The PDK used here is ASAP7 with modified .lib files: the timing, capacitance and power values were changed, while the .lef, .gds and wire RC files are unchanged. All results below are for the modified .lib, and differ from what the original PDK gives.

[config.mk]
export PLATFORM = asap7
export DESIGN_NAME = alu_element_vector_flat
export DESIGN_NICKNAME = d
export VERILOG_FILES = /design/src/rtl/alu_element_vector_if.sv /design/src/rtl/alu_element_vector.sv /design/src/flat_wrapper.sv
export SDC_FILE = /design/constraint.sdc
export NUM_CORES = 1
export LEC_CHECK = 0
export ABC_AREA = 1
export BUFFER_PORTS_ARGS = -buffer_cell BUFx2_ASAP7_75t_R
export CORE_UTILIZATION = 25
export CORNER = WC
export DETAILED_ROUTE_END_ITERATION = 8
export PLACE_DENSITY = 0.42
export SLEW_MARGIN = 20
export SYNTH_ARGS = -nofsm -noshare
export SYNTH_HDL_FRONTEND = slang
export SYNTH_SLANG_ARGS = --single-unit
export WC_NLDM_LIB_FILES = /design/modified/asap7sc7p5t_AO_RVT_SS_nldm_211120.lib /design/modified/asap7sc7p5t_INVBUF_RVT_SS_nldm_220122.lib /design/modified/asap7sc7p5t_OA_RVT_SS_nldm_211120.lib /design/modified/asap7sc7p5t_SIMPLE_RVT_SS_nldm_211120.lib /design/modified/asap7sc7p5t_SEQ_RVT_SS_nldm_220123.lib
[constraint.sdc]
# times in ps, capacitances in fF
create_clock -name clk -period 430 [get_ports clk]
set_input_delay 86 -clock clk [delete_from_list [all_inputs] [get_ports clk]]
set_output_delay 86 -clock clk [all_outputs]
set_load 2 [all_outputs]
[src/rtl/alu_element_vector_if.sv]
// Operand/result bundle for one lane of the vector element ALU.
interface alu_element_vector_if #(
  parameter int ELEMENT_SIZE = 16
) ();
  logic [ELEMENT_SIZE-1:0] elementA;
  logic [ELEMENT_SIZE-1:0] elementB;
  logic [2:0]              sel;
  logic                    in_valid;
  logic [ELEMENT_SIZE-1:0] result;
  logic [ELEMENT_SIZE-1:0] result_q;
  logic                    out_valid;
  logic                    flag_zero;
  logic                    flag_neg;
  logic                    flag_carry;
  logic                    flag_ovf;

  modport master (
    output elementA, elementB, sel, in_valid,
    input  result, result_q, out_valid, flag_zero, flag_neg, flag_carry, flag_ovf
  );

  modport slave (
    input  elementA, elementB, sel, in_valid,
    output result, result_q, out_valid, flag_zero, flag_neg, flag_carry, flag_ovf
  );
endinterface

[src/rtl/alu_element_vector.sv]
// Single-lane element ALU: combinational result plus registered result/flags.
// Define ALU_ELEM_MUL_EN to build the multiplier for sel 010; otherwise sel 010 yields 0.
module alu_element_vector #(
  parameter int ELEMENT_SIZE = 16
) (
  input logic               clk,
  input logic               rst_n,
  alu_element_vector_if.slave bus
);
  localparam int N = ELEMENT_SIZE;
  localparam logic [N-1:0] N_AMT = N'(N);

  logic [N-1:0]        a;
  logic [N-1:0]        b;
  logic [N:0]          add_full;
  logic [N:0]          sub_full;
  logic [N-1:0]        mul_res;
  logic signed [N-1:0] sra_res;
  logic                shift_big;
  logic [N-1:0]        alu_res;
  logic                carry_c;
  logic                ovf_c;

  logic [N-1:0] result_d,     result_q;
  logic         out_valid_d,  out_valid_q;
  logic         flag_zero_d,  flag_zero_q;
  logic         flag_neg_d,   flag_neg_q;
  logic         flag_carry_d, flag_carry_q;
  logic         flag_ovf_d,   flag_ovf_q;

  assign a = bus.elementA;
  assign b = bus.elementB;

  always_comb begin
    add_full  = {1'b0, a} + {1'b0, b};
    // Zero-extended subtract: the extra MSB is the unsigned borrow.
    sub_full  = {1'b0, a} - {1'b0, b};
`ifdef ALU_ELEM_MUL_EN
    mul_res   = a * b;
`else
    mul_res   = '0;
`endif
    // Full-width B is the shift amount; anything >= N saturates.
    shift_big = (b >= N_AMT);
    sra_res   = $signed(a) >>> b;

    alu_res = '0;
    carry_c = 1'b0;
    ovf_c   = 1'b0;
    unique case (bus.sel)
      3'b000: begin
        alu_res = add_full[N-1:0];
        carry_c = add_full[N];
        ovf_c   = (a[N-1] == b[N-1]) && (add_full[N-1] != a[N-1]);
      end
      3'b001: begin
        alu_res = sub_full[N-1:0];
        carry_c = sub_full[N];
        ovf_c   = (a[N-1] != b[N-1]) && (sub_full[N-1] != a[N-1]);
      end
      3'b010:  alu_res = mul_res;
      3'b011:  alu_res = shift_big ? {N{a[N-1]}} : sra_res;
      3'b100:  alu_res = shift_big ? '0 : (a >> b);
      3'b101:  alu_res = shift_big ? '0 : (a << b);
      3'b110:  alu_res = a & b;
      default: alu_res = a ^ b;
    endcase
  end

  always_comb begin
    out_valid_d  = bus.in_valid;
    result_d     = result_q;
    flag_zero_d  = flag_zero_q;
    flag_neg_d   = flag_neg_q;
    flag_carry_d = flag_carry_q;
    flag_ovf_d   = flag_ovf_q;
    if (bus.in_valid) begin
      result_d     = alu_res;
      flag_zero_d  = (alu_res == '0);
      flag_neg_d   = alu_res[N-1];
      flag_carry_d = carry_c;
      flag_ovf_d   = ovf_c;
    end
  end

  always_ff @(posedge clk or negedge rst_n) begin
    if (!rst_n) begin
      result_q     <= '0;
      out_valid_q  <= 1'b0;
      flag_zero_q  <= 1'b1;
      flag_neg_q   <= 1'b0;
      flag_carry_q <= 1'b0;
      flag_ovf_q   <= 1'b0;
    end else begin
      result_q     <= result_d;
      out_valid_q  <= out_valid_d;
      flag_zero_q  <= flag_zero_d;
      flag_neg_q   <= flag_neg_d;
      flag_carry_q <= flag_carry_d;
      flag_ovf_q   <= flag_ovf_d;
    end
  end

  assign bus.result     = alu_res;
  assign bus.result_q   = result_q;
  assign bus.out_valid  = out_valid_q;
  assign bus.flag_zero  = flag_zero_q;
  assign bus.flag_neg   = flag_neg_q;
  assign bus.flag_carry = flag_carry_q;
  assign bus.flag_ovf   = flag_ovf_q;
endmodule

[src/flat_wrapper.sv]
// flat-port wrapper written by rule: the top's interface ports become plain ports
module alu_element_vector_flat 
#(
  parameter int ELEMENT_SIZE = 16
)
  (clk, rst_n, bus_elementA, bus_elementB, bus_sel, bus_in_valid, bus_result, bus_result_q, bus_out_valid, bus_flag_zero, bus_flag_neg, bus_flag_carry, bus_flag_ovf);
  alu_element_vector_if #(.ELEMENT_SIZE(ELEMENT_SIZE)) bus_i ();
  input logic clk;
  input logic rst_n;
  input wire logic [$bits(bus_i.elementA)-1:0] bus_elementA;
  input wire logic [$bits(bus_i.elementB)-1:0] bus_elementB;
  input wire logic [$bits(bus_i.sel)-1:0] bus_sel;
  input wire logic [$bits(bus_i.in_valid)-1:0] bus_in_valid;
  output wire logic [$bits(bus_i.result)-1:0] bus_result;
  output wire logic [$bits(bus_i.result_q)-1:0] bus_result_q;
  output wire logic [$bits(bus_i.out_valid)-1:0] bus_out_valid;
  output wire logic [$bits(bus_i.flag_zero)-1:0] bus_flag_zero;
  output wire logic [$bits(bus_i.flag_neg)-1:0] bus_flag_neg;
  output wire logic [$bits(bus_i.flag_carry)-1:0] bus_flag_carry;
  output wire logic [$bits(bus_i.flag_ovf)-1:0] bus_flag_ovf;
  assign bus_i.elementA = bus_elementA;
  assign bus_i.elementB = bus_elementB;
  assign bus_i.sel = bus_sel;
  assign bus_i.in_valid = bus_in_valid;
  assign bus_result = bus_i.result;
  assign bus_result_q = bus_i.result_q;
  assign bus_out_valid = bus_i.out_valid;
  assign bus_flag_zero = bus_i.flag_zero;
  assign bus_flag_neg = bus_i.flag_neg;
  assign bus_flag_carry = bus_i.flag_carry;
  assign bus_flag_ovf = bus_i.flag_ovf;
  alu_element_vector #(.ELEMENT_SIZE(ELEMENT_SIZE)) u_core (.clk(clk), .rst_n(rst_n), .bus(bus_i));
endmodule
[asap7_excerpts/config.mk]
# From asap7/config.mk (excerpt)
# A value set with ?= is a default, which the design's own settings replace.
export DONT_USE_CELLS          = *x1p*_ASAP7* *xp*_ASAP7*
export DONT_USE_CELLS          += SDF* ICG*
export PLACE_DENSITY ?= 0.60
export MIN_ROUTING_LAYER       ?= M2
export MIN_CLK_ROUTING_LAYER   ?= M4
export MAX_ROUTING_LAYER       ?= M7
[asap7_excerpts/tech.lef]
# From asap7/lef/asap7_tech_1x_201209.lef (excerpt)
LAYER M1
  TYPE ROUTING ;
  DIRECTION VERTICAL ;
  PITCH 0.036 ;
  WIDTH 0.018 ;
END M1
LAYER M2
  TYPE ROUTING ;
  DIRECTION HORIZONTAL ;
  WIDTH 0.018 ;
  PITCH 0.045 0.036 ;
END M2
LAYER M3
  TYPE ROUTING ;
  DIRECTION VERTICAL ;
  PITCH 0.036 ;
  WIDTH 0.018 ;
END M3
LAYER M4
  TYPE ROUTING ;
  DIRECTION HORIZONTAL ;
  PITCH 0.048 ;
  WIDTH 0.024 ;
END M4
LAYER M5
  TYPE ROUTING ;
  DIRECTION VERTICAL ;
  PITCH 0.048 ;
  WIDTH 0.024 ;
END M5
LAYER M6
  TYPE ROUTING ;
  DIRECTION HORIZONTAL ;
  PITCH 0.064 ;
  WIDTH 0.032 ;
END M6
LAYER M7
  TYPE ROUTING ;
  DIRECTION VERTICAL ;
  PITCH 0.064 ;
  WIDTH 0.032 ;
  TYPE ROUTING ;
  DIRECTION VERTICAL ;
END M7
# From asap7/lef/asap7sc7p5t_28_R_1x_220121a.lef (excerpt)
SITE asap7sc7p5t
  CLASS CORE ;
  SIZE 0.054 BY 0.270 ;
END asap7sc7p5t
[asap7_excerpts/setRC.tcl]
# From asap7/setRC.tcl (excerpt)
# Resistance in kohm and capacitance in fF, per um of wire. Final timing uses extracted values instead.
set_layer_rc -layer M2 -resistance 4.62311E-02 -capacitance 1.84542E-01
set_layer_rc -layer M3 -resistance 3.63251E-02 -capacitance 1.53955E-01
set_layer_rc -layer M4 -resistance 2.03083E-02 -capacitance 1.89434E-01
set_layer_rc -layer M5 -resistance 1.93005E-02 -capacitance 1.71593E-01
set_layer_rc -layer M6 -resistance 1.18619E-02 -capacitance 1.76146E-01
set_layer_rc -layer M7 -resistance 1.25311E-02 -capacitance 1.47030E-01
set_wire_rc -signal -resistance 3.23151E-02 -capacitance 1.73323E-01
set_wire_rc -clock -resistance 5.13971E-02 -capacitance 1.44549E-01
[asap7_excerpts/modified/cells.lib]
/* modified .lib (not the original values) */
/* Excerpt of the modified library that the flow read. Cells: for some kinds of gate, the type with
   the most total area after synthesis. Some cells of the worst setup path after layout are
   included. Delay tables are given for some arcs of that path, cut to the rows and columns near its
   slews and loads. The other tables are samples, cut to their first index points. All files have
   the units and conditions of the first. Other cells, attributes and tables are omitted. */
/* /design/modified/asap7sc7p5t_AO_RVT_SS_nldm_211120.lib (modified) */
library (asap7sc7p5t_AO_RVT_SS_nldm_211120) {
  delay_model : table_lookup;
  capacitive_load_unit (1,ff);
  leakage_power_unit : "1pW";
  time_unit : "1ps";
  voltage_unit : "1V";
  input_threshold_pct_fall : 50;
  input_threshold_pct_rise : 50;
  nom_voltage : 0.63;
  output_threshold_pct_fall : 50;
  output_threshold_pct_rise : 50;
  slew_lower_threshold_pct_fall : 10;
  slew_lower_threshold_pct_rise : 10;
  slew_upper_threshold_pct_fall : 90;
  slew_upper_threshold_pct_rise : 90;
  lu_table_template (delay_template_7x7_x1) {
    variable_1 : input_net_transition;
    variable_2 : total_output_net_capacitance;
  }
  power_lut_template (power_template_7x7_x1) {
    variable_1 : input_transition_time;
    variable_2 : total_output_net_capacitance;
  }
  cell (AOI21x1_ASAP7_75t_R) {
    area : 0.11664;
    leakage_power () {
      value : 1157.61;
    }
    pin (Y) {
      direction : output;
      function : "(!A1 * !B) + (!A2 * !B)";
      timing () {
        related_pin : "A2";
        timing_sense : negative_unate;
        timing_type : combinational;
        cell_rise (delay_template_7x7_x1) {
          index_1 ("5, 10, 20, 40");
          index_2 ("1.44, 2.88");
          values ( \
            "11.8618, 17.444", \
            "12.7352, 18.3365", \
            "14.3008, 19.9355", \
            "17.2003, 23.0083" \
          );
        }
      }
      internal_power () {
        related_pin : "B";
        when : "(!A1 * !A2)";
        rise_power (power_template_7x7_x1) {
          index_1 ("5, 10, 20");
          index_2 ("0.36, 0.72");
          values ( \
            "0.349134, 0.35341", \
            "0.343118, 0.345385", \
            "0.336173, 0.338406" \
          );
        }
      }
    }
    pin (A1) {
      direction : input;
      capacitance : 0.895621;
    }
    pin (A2) {
      direction : input;
      capacitance : 0.770256;
    }
    pin (B) {
      direction : input;
      capacitance : 0.927724;
    }
  }
}
/* /design/modified/asap7sc7p5t_INVBUF_RVT_SS_nldm_220122.lib (modified) */
library (asap7sc7p5t_INVBUF_RVT_SS_nldm_211120) {
  lu_table_template (delay_template_7x7_x1) {
    variable_1 : input_net_transition;
    variable_2 : total_output_net_capacitance;
  }
  cell (BUFx2_ASAP7_75t_R) {
    area : 0.0729;
    leakage_power () {
      value : 1659.59;
    }
    pin (Y) {
      direction : output;
      function : "A";
    }
    pin (A) {
      direction : input;
      capacitance : 0.62806;
    }
  }
  cell (BUFx3_ASAP7_75t_R) {
    area : 0.08748;
    pin (Y) {
      direction : output;
      function : "A";
      timing () {
        related_pin : "A";
        timing_sense : positive_unate;
        timing_type : combinational;
        cell_fall (delay_template_7x7_x1) {
          index_1 ("5, 10, 20, 40, 80, 160");
          index_2 ("1.44, 2.88, 5.76");
          values ( \
            "16.8771, 19.1679, 23.0191", \
            "17.9738, 20.2766, 24.112", \
            "20.4588, 22.7639, 26.6087", \
            "25.1867, 27.4742, 31.3335", \
            "32.3911, 34.898, 38.9263", \
            "41.8397, 44.5556, 48.9704" \
          );
        }
      }
    }
    pin (A) {
      direction : input;
      capacitance : 0.728757;
    }
  }
  cell (INVx1_ASAP7_75t_R) {
    area : 0.04374;
    leakage_power () {
      value : 530.369;
    }
    pin (Y) {
      direction : output;
      function : "!A";
    }
    pin (A) {
      direction : input;
      capacitance : 0.486163;
    }
  }
  cell (INVx2_ASAP7_75t_R) {
    area : 0.05832;
    pin (Y) {
      direction : output;
      function : "!A";
      timing () {
        related_pin : "A";
        timing_sense : negative_unate;
        timing_type : combinational;
        cell_fall (delay_template_7x7_x1) {
          index_1 ("10, 20, 40, 80");
          index_2 ("1.44, 2.88");
          values ( \
            "8.61171, 11.8306", \
            "11.5288, 15.2843", \
            "15.5494, 20.7777", \
            "20.9906, 28.4201" \
          );
        }
      }
    }
    pin (A) {
      direction : input;
      capacitance : 0.931862;
    }
  }
}
/* /design/modified/asap7sc7p5t_OA_RVT_SS_nldm_211120.lib (modified) */
library (asap7sc7p5t_OA_RVT_SS_nldm_211120) {
  lu_table_template (delay_template_7x7_x1) {
    variable_1 : input_net_transition;
    variable_2 : total_output_net_capacitance;
  }
  cell (OAI21x1_ASAP7_75t_R) {
    area : 0.11664;
    leakage_power () {
      value : 2081.04;
    }
    pin (Y) {
      direction : output;
      function : "(!A1 * !A2) + (!B)";
      timing () {
        related_pin : "A1";
        timing_sense : negative_unate;
        timing_type : combinational;
        cell_rise (delay_template_7x7_x1) {
          index_1 ("5, 10");
          index_2 ("0.72, 1.44, 2.88");
          values ( \
            "12.0897, 15.8306, 23.1977", \
            "13.2183, 16.9415, 24.3615" \
          );
        }
      }
    }
    pin (A1) {
      direction : input;
      capacitance : 0.945981;
    }
    pin (A2) {
      direction : input;
      capacitance : 0.804418;
    }
    pin (B) {
      direction : input;
      capacitance : 1.07416;
    }
  }
}
/* /design/modified/asap7sc7p5t_SIMPLE_RVT_SS_nldm_211120.lib (modified) */
library (asap7sc7p5t_SIMPLE_RVT_SS_nldm_211120) {
  lu_table_template (delay_template_7x7_x1) {
    variable_1 : input_net_transition;
    variable_2 : total_output_net_capacitance;
  }
  power_lut_template (power_template_7x7_x1) {
    variable_1 : input_transition_time;
    variable_2 : total_output_net_capacitance;
  }
  cell (AND2x2_ASAP7_75t_R) {
    area : 0.08748;
    leakage_power () {
      value : 2190.71;
    }
    pin (Y) {
      direction : output;
      function : "(A * B)";
      timing () {
        related_pin : "A";
        timing_sense : positive_unate;
        timing_type : combinational;
        cell_rise (delay_template_7x7_x1) {
          index_1 ("5, 10, 20");
          index_2 ("1.44, 2.88");
          values ( \
            "18.9822, 22.7883", \
            "19.9387, 23.743", \
            "21.696, 25.4884" \
          );
        }
      }
    }
    pin (A) {
      direction : input;
      capacitance : 0.425121;
    }
    pin (B) {
      direction : input;
      capacitance : 0.465869;
    }
  }
  cell (FAx1_ASAP7_75t_R) {
    area : 0.20412;
    leakage_power () {
      value : 2356.74;
    }
    pin (CON) {
      direction : output;
      function : "(!A * !B) + (!A * !CI) + (!B * !CI)";
      timing () {
        related_pin : "A";
        timing_sense : negative_unate;
        timing_type : combinational;
        cell_rise (delay_template_7x7_x1) {
          index_1 ("5, 10, 20");
          index_2 ("0.72, 1.44");
          values ( \
            "21.7681, 28.7319", \
            "23.0396, 30.0248", \
            "25.2856, 32.2956" \
          );
        }
      }
    }
    pin (SN) {
      direction : output;
      function : "(A * B * !CI) + (A * !B * CI) + (!A * B * CI) + (!A * !B * !CI)";
    }
    pin (A) {
      direction : input;
      capacitance : 2.15222;
    }
    pin (B) {
      direction : input;
      capacitance : 2.35491;
    }
    pin (CI) {
      direction : input;
      capacitance : 1.78701;
    }
  }
  cell (NAND2x1_ASAP7_75t_R) {
    area : 0.08748;
    leakage_power () {
      value : 530.348;
    }
    pin (Y) {
      direction : output;
      function : "(!A) + (!B)";
    }
    pin (A) {
      direction : input;
      capacitance : 0.943397;
    }
    pin (B) {
      direction : input;
      capacitance : 0.942933;
    }
  }
  cell (NAND2x2_ASAP7_75t_R) {
    area : 0.1458;
    pin (Y) {
      direction : output;
      function : "(!A) + (!B)";
      timing () {
        related_pin : "A";
        timing_sense : negative_unate;
        timing_type : combinational;
        cell_rise (delay_template_7x7_x1) {
          index_1 ("10, 20");
          index_2 ("1.44, 2.88, 5.76, 11.52");
          values ( \
            "12.9287, 16.7003, 24.0504, 38.5157", \
            "15.7226, 19.4559, 26.783, 41.3767" \
          );
        }
      }
    }
    pin (A) {
      direction : input;
      capacitance : 1.82704;
    }
    pin (B) {
      direction : input;
      capacitance : 1.94917;
    }
  }
  cell (NOR2x1_ASAP7_75t_R) {
    area : 0.08748;
    leakage_power () {
      value : 1014.4;
    }
    pin (Y) {
      direction : output;
      function : "(!A * !B)";
      internal_power () {
        related_pin : "B";
        rise_power (power_template_7x7_x1) {
          index_1 ("5, 10, 20");
          index_2 ("0.72, 1.44, 2.88");
          values ( \
            "0.216666, 0.219819, 0.221551", \
            "0.210857, 0.214639, 0.217804", \
            "0.206171, 0.209248, 0.213972" \
          );
        }
      }
    }
    pin (A) {
      direction : input;
      capacitance : 0.836782;
    }
    pin (B) {
      direction : input;
      capacitance : 0.850532;
    }
  }
  cell (NOR3x2_ASAP7_75t_R) {
    area : 0.2916;
    pin (Y) {
      direction : output;
      function : "(!A * !B * !C)";
      timing () {
        related_pin : "B";
        timing_sense : negative_unate;
        timing_type : combinational;
        cell_fall (delay_template_7x7_x1) {
          index_1 ("20, 40");
          index_2 ("5.76, 11.52");
          values ( \
            "22.5039, 32.9345", \
            "28.0941, 38.5214" \
          );
        }
      }
    }
    pin (A) {
      direction : input;
      capacitance : 2.22806;
    }
    pin (B) {
      direction : input;
      capacitance : 2.16874;
    }
    pin (C) {
      direction : input;
      capacitance : 1.99379;
    }
  }
  cell (OR3x1_ASAP7_75t_R) {
    area : 0.08748;
    leakage_power () {
      value : 1189.72;
    }
    pin (Y) {
      direction : output;
      function : "(A) + (B) + (C)";
      timing () {
        related_pin : "A";
        timing_sense : positive_unate;
        timing_type : combinational;
        cell_rise (delay_template_7x7_x1) {
          index_1 ("5, 10");
          index_2 ("0.72, 1.44");
          values ( \
            "14.2456, 17.8545", \
            "15.537, 19.1637" \
          );
        }
      }
    }
    pin (A) {
      direction : input;
      capacitance : 0.631556;
    }
    pin (B) {
      direction : input;
      capacitance : 0.587538;
    }
    pin (C) {
      direction : input;
      capacitance : 0.588138;
    }
  }
  cell (TIEHIx1_ASAP7_75t_R) {
    area : 0.04374;
    leakage_power () {
      value : 0.970527;
    }
    pin (H) {
      direction : output;
      function : "1";
    }
  }
  cell (XOR2x2_ASAP7_75t_R) {
    area : 0.16038;
    leakage_power () {
      value : 1645.77;
    }
    pin (Y) {
      direction : output;
      function : "(A * !B) + (!A * B)";
      timing () {
        related_pin : "A";
        timing_sense : positive_unate;
        timing_type : combinational;
        when : "!B";
        cell_rise (delay_template_7x7_x1) {
          index_1 ("5, 10, 20");
          index_2 ("1.44, 2.88");
          values ( \
            "30.4528, 36.0815", \
            "31.7956, 37.4123", \
            "34.1087, 39.7252" \
          );
        }
      }
    }
    pin (A) {
      direction : input;
      capacitance : 0.762529;
    }
    pin (B) {
      direction : input;
      capacitance : 0.81104;
    }
  }
}
/* /design/modified/asap7sc7p5t_SEQ_RVT_SS_nldm_220123.lib (modified) */
library (asap7sc7p5t_SEQ_RVT_SS_nldm_220123) {
  lu_table_template (delay_template_7x7) {
    variable_1 : input_net_transition;
    variable_2 : total_output_net_capacitance;
  }
  power_lut_template (passive_power_template_7x1) {
    variable_1 : input_transition_time;
  }
  cell (DFFASRHQNx1_ASAP7_75t_R) {
    area : 0.37908;
    leakage_power () {
      value : 3323.64;
    }
    pin (QN) {
      direction : output;
      function : "IQN";
      timing () {
        related_pin : "CLK";
        timing_sense : non_unate;
        timing_type : rising_edge;
        cell_rise (delay_template_7x7) {
          index_1 ("5, 10");
          index_2 ("0.72, 1.44, 2.88");
          values ( \
            "66.3618, 73.5169, 85.3815", \
            "67.9827, 75.1508, 87.0119" \
          );
        }
      }
    }
    pin (CLK) {
      direction : input;
      capacitance : 0.464361;
      internal_power () {
        when : "(!D * !RESETN * !SETN * !QN)";
        rise_power (passive_power_template_7x1) {
          index_1 ("5, 10, 20");
          values ( \
            "0.265335, 0.26337, 0.260258" \
          );
        }
      }
    }
    pin (D) {
      direction : input;
      capacitance : 0.564758;
    }
    pin (RESETN) {
      direction : input;
      capacitance : 0.753307;
    }
    pin (SETN) {
      direction : input;
      capacitance : 1.09826;
    }
    ff (IQN,IQNN) {
      clear : "!SETN";
      clocked_on : "CLK";
      next_state : "!D";
      preset : "!RESETN";
    }
  }
}
The following results are with the modified .lib, not the original.
**Yosys cells after proc, flatten, opt, wreduce, memory -nomap -nowiden**

Cells that the tools add are included.

- Equal/unequal tests: 10
- Mux-type cells: 6
- Reductions and logical operators: 4
- Add/subtract/negate cells: 2
- Bitwise gates (word level): 2
- Shift-type cells: 3
- $lt $le $gt $ge: 1

Operator list:

| cell | number |
|---|---|
| $pmux 16 s7 | 1 |
| $mux 16 | 3 |
| $add 16x16->17 | 1 |
| $sub 16x16->17 | 1 |
| $and 16x16->16 | 1 |
| $ge 16x5->1 const B | 1 |
| $logic_not 16->1 | 1 |
| $shl 16x16->16 | 1 |
| $shr 16x16->16 | 1 |
| $sshr 16x16->16 | 1 |
| $xor 16x16->16 | 1 |
| $eq 3x3->1 const B | 3 |
| $eq 3x2->1 const B | 2 |
| $pmux 1 s2 | 2 |
| $eq 3x1->1 const B | 1 |
| $logic_not 3->1 | 1 |
| $ne 1x1->1 | 3 |
| $logic_and 1x1->1 | 2 |
| $eq 1x1->1 | 1 |

- Output and inout port bits: 37
- Bits of input ports: 38
- Flip-flop bits (word level): 21

**Longest topological paths before layout**

- Depth in word-level cells: 4
- Gate-level depth with buffers: 17

**Worst setup path after synthesis**

No wires, ideal clock.

- Kind: input -> output
- Start: in bus_elementB[4]
- End: out bus_result[13]
- Data arrival time: 338.2 ps
- Cell stages on the path: 14
- Path buffers: 2
- Path slack: 5.8 ps
- Required time: 344.0 ps
- Cell sequence: BUFx6f AND2x4 NOR2x2 OAI21x1 AOI21x1 OAI21x1 AOI21x1 INVx1 AOI21x1 AOI21x1 NAND2x1 NAND3x1 AO21x1 BUFx2

- Longest elaborated chain between the ends: 3

Ends and longest elaborated chain:

| item | line | source |
|---|---|---|
| start, declared | flat_wrapper.sv:11 | `input wire logic [$bits(bus_i.elementB)-1:0] bus_elementB;` |
| $ge 16x5->1, or another cell as far along | alu_element_vector.sv:44 | `shift_big = (b >= N_AMT);` |
| $mux 16 (on tied branches) | alu_element_vector.sv:64, alu_element_vector.sv:62, alu_element_vector.sv:63 |  |
| $pmux 16 s7 (*) | alu_element_vector.sv:50 | `unique case (bus.sel)` |
| end, declared | flat_wrapper.sv:14 | `output wire logic [$bits(bus_i.result)-1:0] bus_result;` |

Every way passes the cells marked *; elsewhere a longest branch is shown, timed or not.

**Final worst setup path**

- Start: in bus_elementB[10]
- End: out bus_result[13]

Same word-level chain as after synthesis.

**The excerpt's cells in the synthesized netlist**

Cells by type:

| library cell | number | area of all instances (sq um) |
|---|---|---|
| AOI21x1 | 149 | 17.379 |
| NOR2x1 | 110 | 9.623 |
| DFFASRHQNx1 | 20 | 7.582 |
| OAI21x1 | 61 | 7.115 |
| NAND2x1 | 63 | 5.511 |
| INVx1 | 125 | 5.468 |
| AND2x2 | 46 | 4.024 |
| BUFx2 | 30 | 2.187 |
| XOR2x2 | 9 | 1.443 |
| NAND2x2 | 8 | 1.166 |
| BUFx3 | 10 | 0.875 |
| OR3x1 | 8 | 0.700 |
| INVx2 | 11 | 0.642 |
| NOR3x2 | 1 | 0.292 |
| FAx1 | 1 | 0.204 |
| TIEHIx1 | 1 | 0.044 |
| other types (23) | 238 | 27.935 |
| total | 891 | 92.189 |

**Slew, load and delay along the final worst setup path**

Extracted parasitics: loads include the wires, and delays are computed at the effective capacitance, not at the whole load.

- Kind: input -> output
- Input arrival: 86.0 ps

Arcs:

| library cell | timing arc | edge in and out | input wire delay (ps) | slew at the input (ps) | fanout | output load (fF) | cell delay (ps) |
|---|---|---|---|---|---|---|---|
| BUFx12f | A->Y | rise->rise | 0.2 | 0.6 | 2 | 2.40 | 11.5 |
| NOR2x2 | A->Y | rise->fall | 0.2 | 6.6 | 1 | 1.86 | 9.8 |
| NAND2x2 | A->Y | fall->rise | 0.1 | 12.1 | 2 | 4.52 | 20.9 |
| NOR3x2 | B->Y | rise->fall | 1.6 | 34.3 | 8 | 11.14 | 35.6 |
| BUFx3 | A->Y | fall->fall | 0.6 | 53.7 | 2 | 2.08 | 28.6 |
| AOI21x1 | A2->Y | fall->rise | 0.3 | 11.0 | 2 | 2.02 | 15.1 |
| INVx2 | A->Y | rise->fall | 0.1 | 27.6 | 2 | 1.72 | 13.8 |
| BUFx2 | A->Y | fall->fall | 0.1 | 14.1 | 2 | 1.10 | 20.2 |
| AO21x1 | A1->Y | fall->fall | 0.1 | 8.9 | 1 | 0.58 | 18.2 |
| AO21x1 | A1->Y | fall->fall | 0.0 | 8.6 | 1 | 1.05 | 20.0 |
| AOI211x1 | A2->Y | fall->rise | 0.1 | 12.0 | 1 | 2.23 | 21.9 |
| NAND3x1 | A->Y | rise->fall | 0.4 | 37.8 | 2 | 1.20 | 16.0 |
| AO21x1 | B->Y | fall->fall | 0.1 | 18.9 | 2 | 2.02 | 25.7 |
| BUFx3 | A->Y | fall->fall | 0.4 | 17.5 | 1 | 2.21 | 21.0 |

- Data arrival time: 368.8 ps
- Required time: 344.0 ps
- Path slack: -24.8 ps

The following results are with the modified .lib, not the original.
==> out/results.ini <==
[cells_and_area]
finalNetCount=1207
antenna_cells=0
drive_above_1_share_pct=40.6
area_growth_pct=33.1
fill_cells=1895
design_area_um2=123

[sta]
period_minus_slack_ps=455
slew_viol_final=0
rsz0062_at_grt=true
clock_skew_ps=0
setup_slack_ps=-24.8
fin_crit_sh_pct=106
fmax_ghz=2.20
tns_ps=-299
hold_viol_final=0
slew_headroom_pct=50.0
worst_pin_slew_ps=160
finalSetupViolCount=16

[cts]
cts_tree=done
htree_levels=1
numCtsBuffers=3
root_buffer=BUFx4
clkSinkCount=20
clockBufferDepth=2
clkTransAtPathRegs_ps=24
clock_latency_ps=51

[synth]
async_flop_share_pct=100
ys.flop_type=DFFASRHQNx1
synth_cell_types=39
synth_seq_cells=20
syn-mean-instance-area_um2=0.103
synth_warnings=1
yosysSeqAreaShare_pct=8.22
syn_area_um2=92.2
postSynthCellCount=891

[pwr]
leakagePower_nw=1140
clkPwrFrac_pct=7.2
combPwrFrac_pct=78.1
swShare_pct=41.9
p_sw_w=0.000150
power_frac_seq_pct=14.7
power_density_mw_per_mm2=2920
power.internal_w=0.000208
p_total_w=0.000359
ir_drop_mv=0.851

[floorplan]
core_um2=362
io_pins=75
die_h_um=21.2
die_area_um2=450
die_w_um=21.2
num_rows=70
initial_core_util_pct=25.4

[routing]
vias_per_cell=6.69
first_pass_iters=4
drt-initial-drc-count=58
drt_wl_total_mm=3.04
post_drt_wl_per_cell_um=2.33
drc_errors=0
vias=8750
ant_nets=0

[worst_setup_path]
path_buf_inv=5
slowest_stage=NOR3x2
cp_common_cell=AO21x1
worst_setup_path_start_kind=input pin
path_delay_family=compound AO/OA/AOI/OAI gates
crit_path_end_kind=output pin
required_ps=344
slowest_delay_ps=36
crit_path_cell_trace=BUFx12f, NOR2x2, NAND2x2, NOR3x2, BUFx3, AOI21x1, INVx2, BUFx2, AO21x1, AO21x1, AOI211x1, NAND3x1, AO21x1, BUFx3
critPathLaunch=bus_elementB[10]
path_class=input pin to output pin
crit-reg2reg-launch=u_core.bus.flag_zero
crit_fanout=8
arrival_ps=369

[placement]
place.gp.congestion=0.599
port_buffers=74
dpl_cell_area_um2=115
hpwl_mm=2.65

[grt]
grt_pass1_wl_mm=4.55
grt_pass1_vias=7827
grt.total_usage_pct=8.04
grt_overflow=0
grt_start_max_net_pins=39

[min_path]
hold_path.class=input pin to async pin

[flow_run]
cap_violations=0

[status]
outcome=complete, but fails checks
violations=setup timing

==> final timing paths <==
path,cells past startpoint,slack (ps),to
min in group clk,1,67,u_core.bus.flag_carry
max reg2reg,2,280,u_core.bus.flag_zero
min reg2reg,1,67,u_core.bus.flag_carry
min,1,41,u_core.bus.out_valid
max,14,-25,bus_result[13]
max in group asynchronous,1,336,u_core.bus.flag_zero
==> flip-flops by register name (all words and copies together), names as in the netlist <==
signal	flops
u_core.bus.flag_carry	1
u_core.bus.flag_ovf	1
u_core.bus.out_valid	1
u_core.bus.flag_zero	1
u_core.bus.flag_neg	1
u_core.bus.result_q	15
==> cell usage after synthesis, drive strengths merged, types with 8 or more instances <==
cell type | n | area [um^2]
OA21 | 14 | 1.43
BUF | 45 | 3.79
AND2 | 49 | 4.46
OAI21 | 61 | 7.12
NAND3 | 9 | 1.57
AOI21 | 149 | 17.4
OR3 | 8 | 0.700
INV | 137 | 6.20
AO21 | 108 | 9.45
DFFASRHQN | 20 | 7.58
NOR3 | 8 | 1.41
NOR2 | 120 | 11.1
AO31 | 12 | 2.80
AOI211 | 14 | 2.45
XOR2 | 10 | 1.62
AND3 | 28 | 2.58
NAND2 | 71 | 6.68
==> cell usage in the layout, fill, tap and decap left out, types with 20 or more instances in the layout <==
cell	netlist	routed
AND2x2	46	44
AND3x1	26	25
AO21x1	108	107
AOI21x1	149	149
BUFx2	30	185
BUFx3	10	67
BUFx6f	5	29
DFFASRHQNx1	20	20
INVx1	125	95
INVx2	11	36
NAND2x1	63	60
NOR2x1	110	99
NOR2x2	10	21
OAI21x1	61	61
TIEHIx1	1	20
==> power groups by stage <==
stage	sequential [W]	combinational, W	clock [W]
4_1_cts	0.0000530	0.000279	0.0000264
2_1_floorplan	0.0000533	0.000182	0
6_report	0.0000529	0.000280	0.0000257
3_3_place_gp	0.0000538	0.000262	0
3_5_place_dp	0.0000538	0.000262	0
5_1_grt	0.0000533	0.000293	0.0000277
==> cells by family after synthesis <==
| family | synth area share [%] |
|---|---|
| simple gates | 31.3 |
| flops | 8.22 |
| fa+ha+maj | 0.221 |
| other cells | 0.0474 |
| buf+inv | 10.8 |
| xor+xnor | 1.93 |
| compound gates | 47.4 |
==> metrics by stage <==
stage | setup slack (ps) | utilization, % | hold slack, ps | instances
floorplan | 5.84 | - | 48.3 | 910
global placement | -43.2 | 31.8 | 66.8 | 1283
detailed placement | -42.8 | 31.8 | 68.0 | 1283
CTS | -23.4 | 33.6 | 41.5 | 1303
global route | -36.8 | 33.9 | 42.0 | 1307
finish | -24.8 | 33.9 | 40.9 | 1307
==> what timing repair did <==
action	CTS	global route
resized for setup	163	14
pin swaps	62	35
setup buffers	11	4
hold buffers	0	0
endpoints found under the setup margin	16	16
cloned	5	0
==> worst reg2reg max path, stage delays in order, from the launching register on <==
cell	delay [ps]
DFFASRHQNx1	85
NOR2x1	18
AO31x2	24
==> per-layer routing <==
metal | wire [um] | global-route usage (%) | vias to the layer above
M1 | - | - | 3504
M2 | 1360 | 20.7 | 4836
M3 | 1490 | 16.5 | 385
M4 | 172 | 0.824 | 25
M5 | 22 | 0.580 | 0
M6 | 0 | 0 | 0
M7 | 0 | 0 | -
==> cell type report <==
type | instances | area (um^2) | area share [%]
tie cells | 20 | 0.875 | 0.713
well taps | 140 | 4.08 | 3.33
multi-input cells | 688 | 75.8 | 61.8
clock buffers | 3 | 0.306 | 0.250
inverters | 137 | 6.75 | 5.50
clock inverters | 1 | 0.0583 | 0.0475
flip-flops and latches | 20 | 7.58 | 6.18
repair buffers | 298 | 27.3 | 22.2
(Power assumes the default switching activity.)
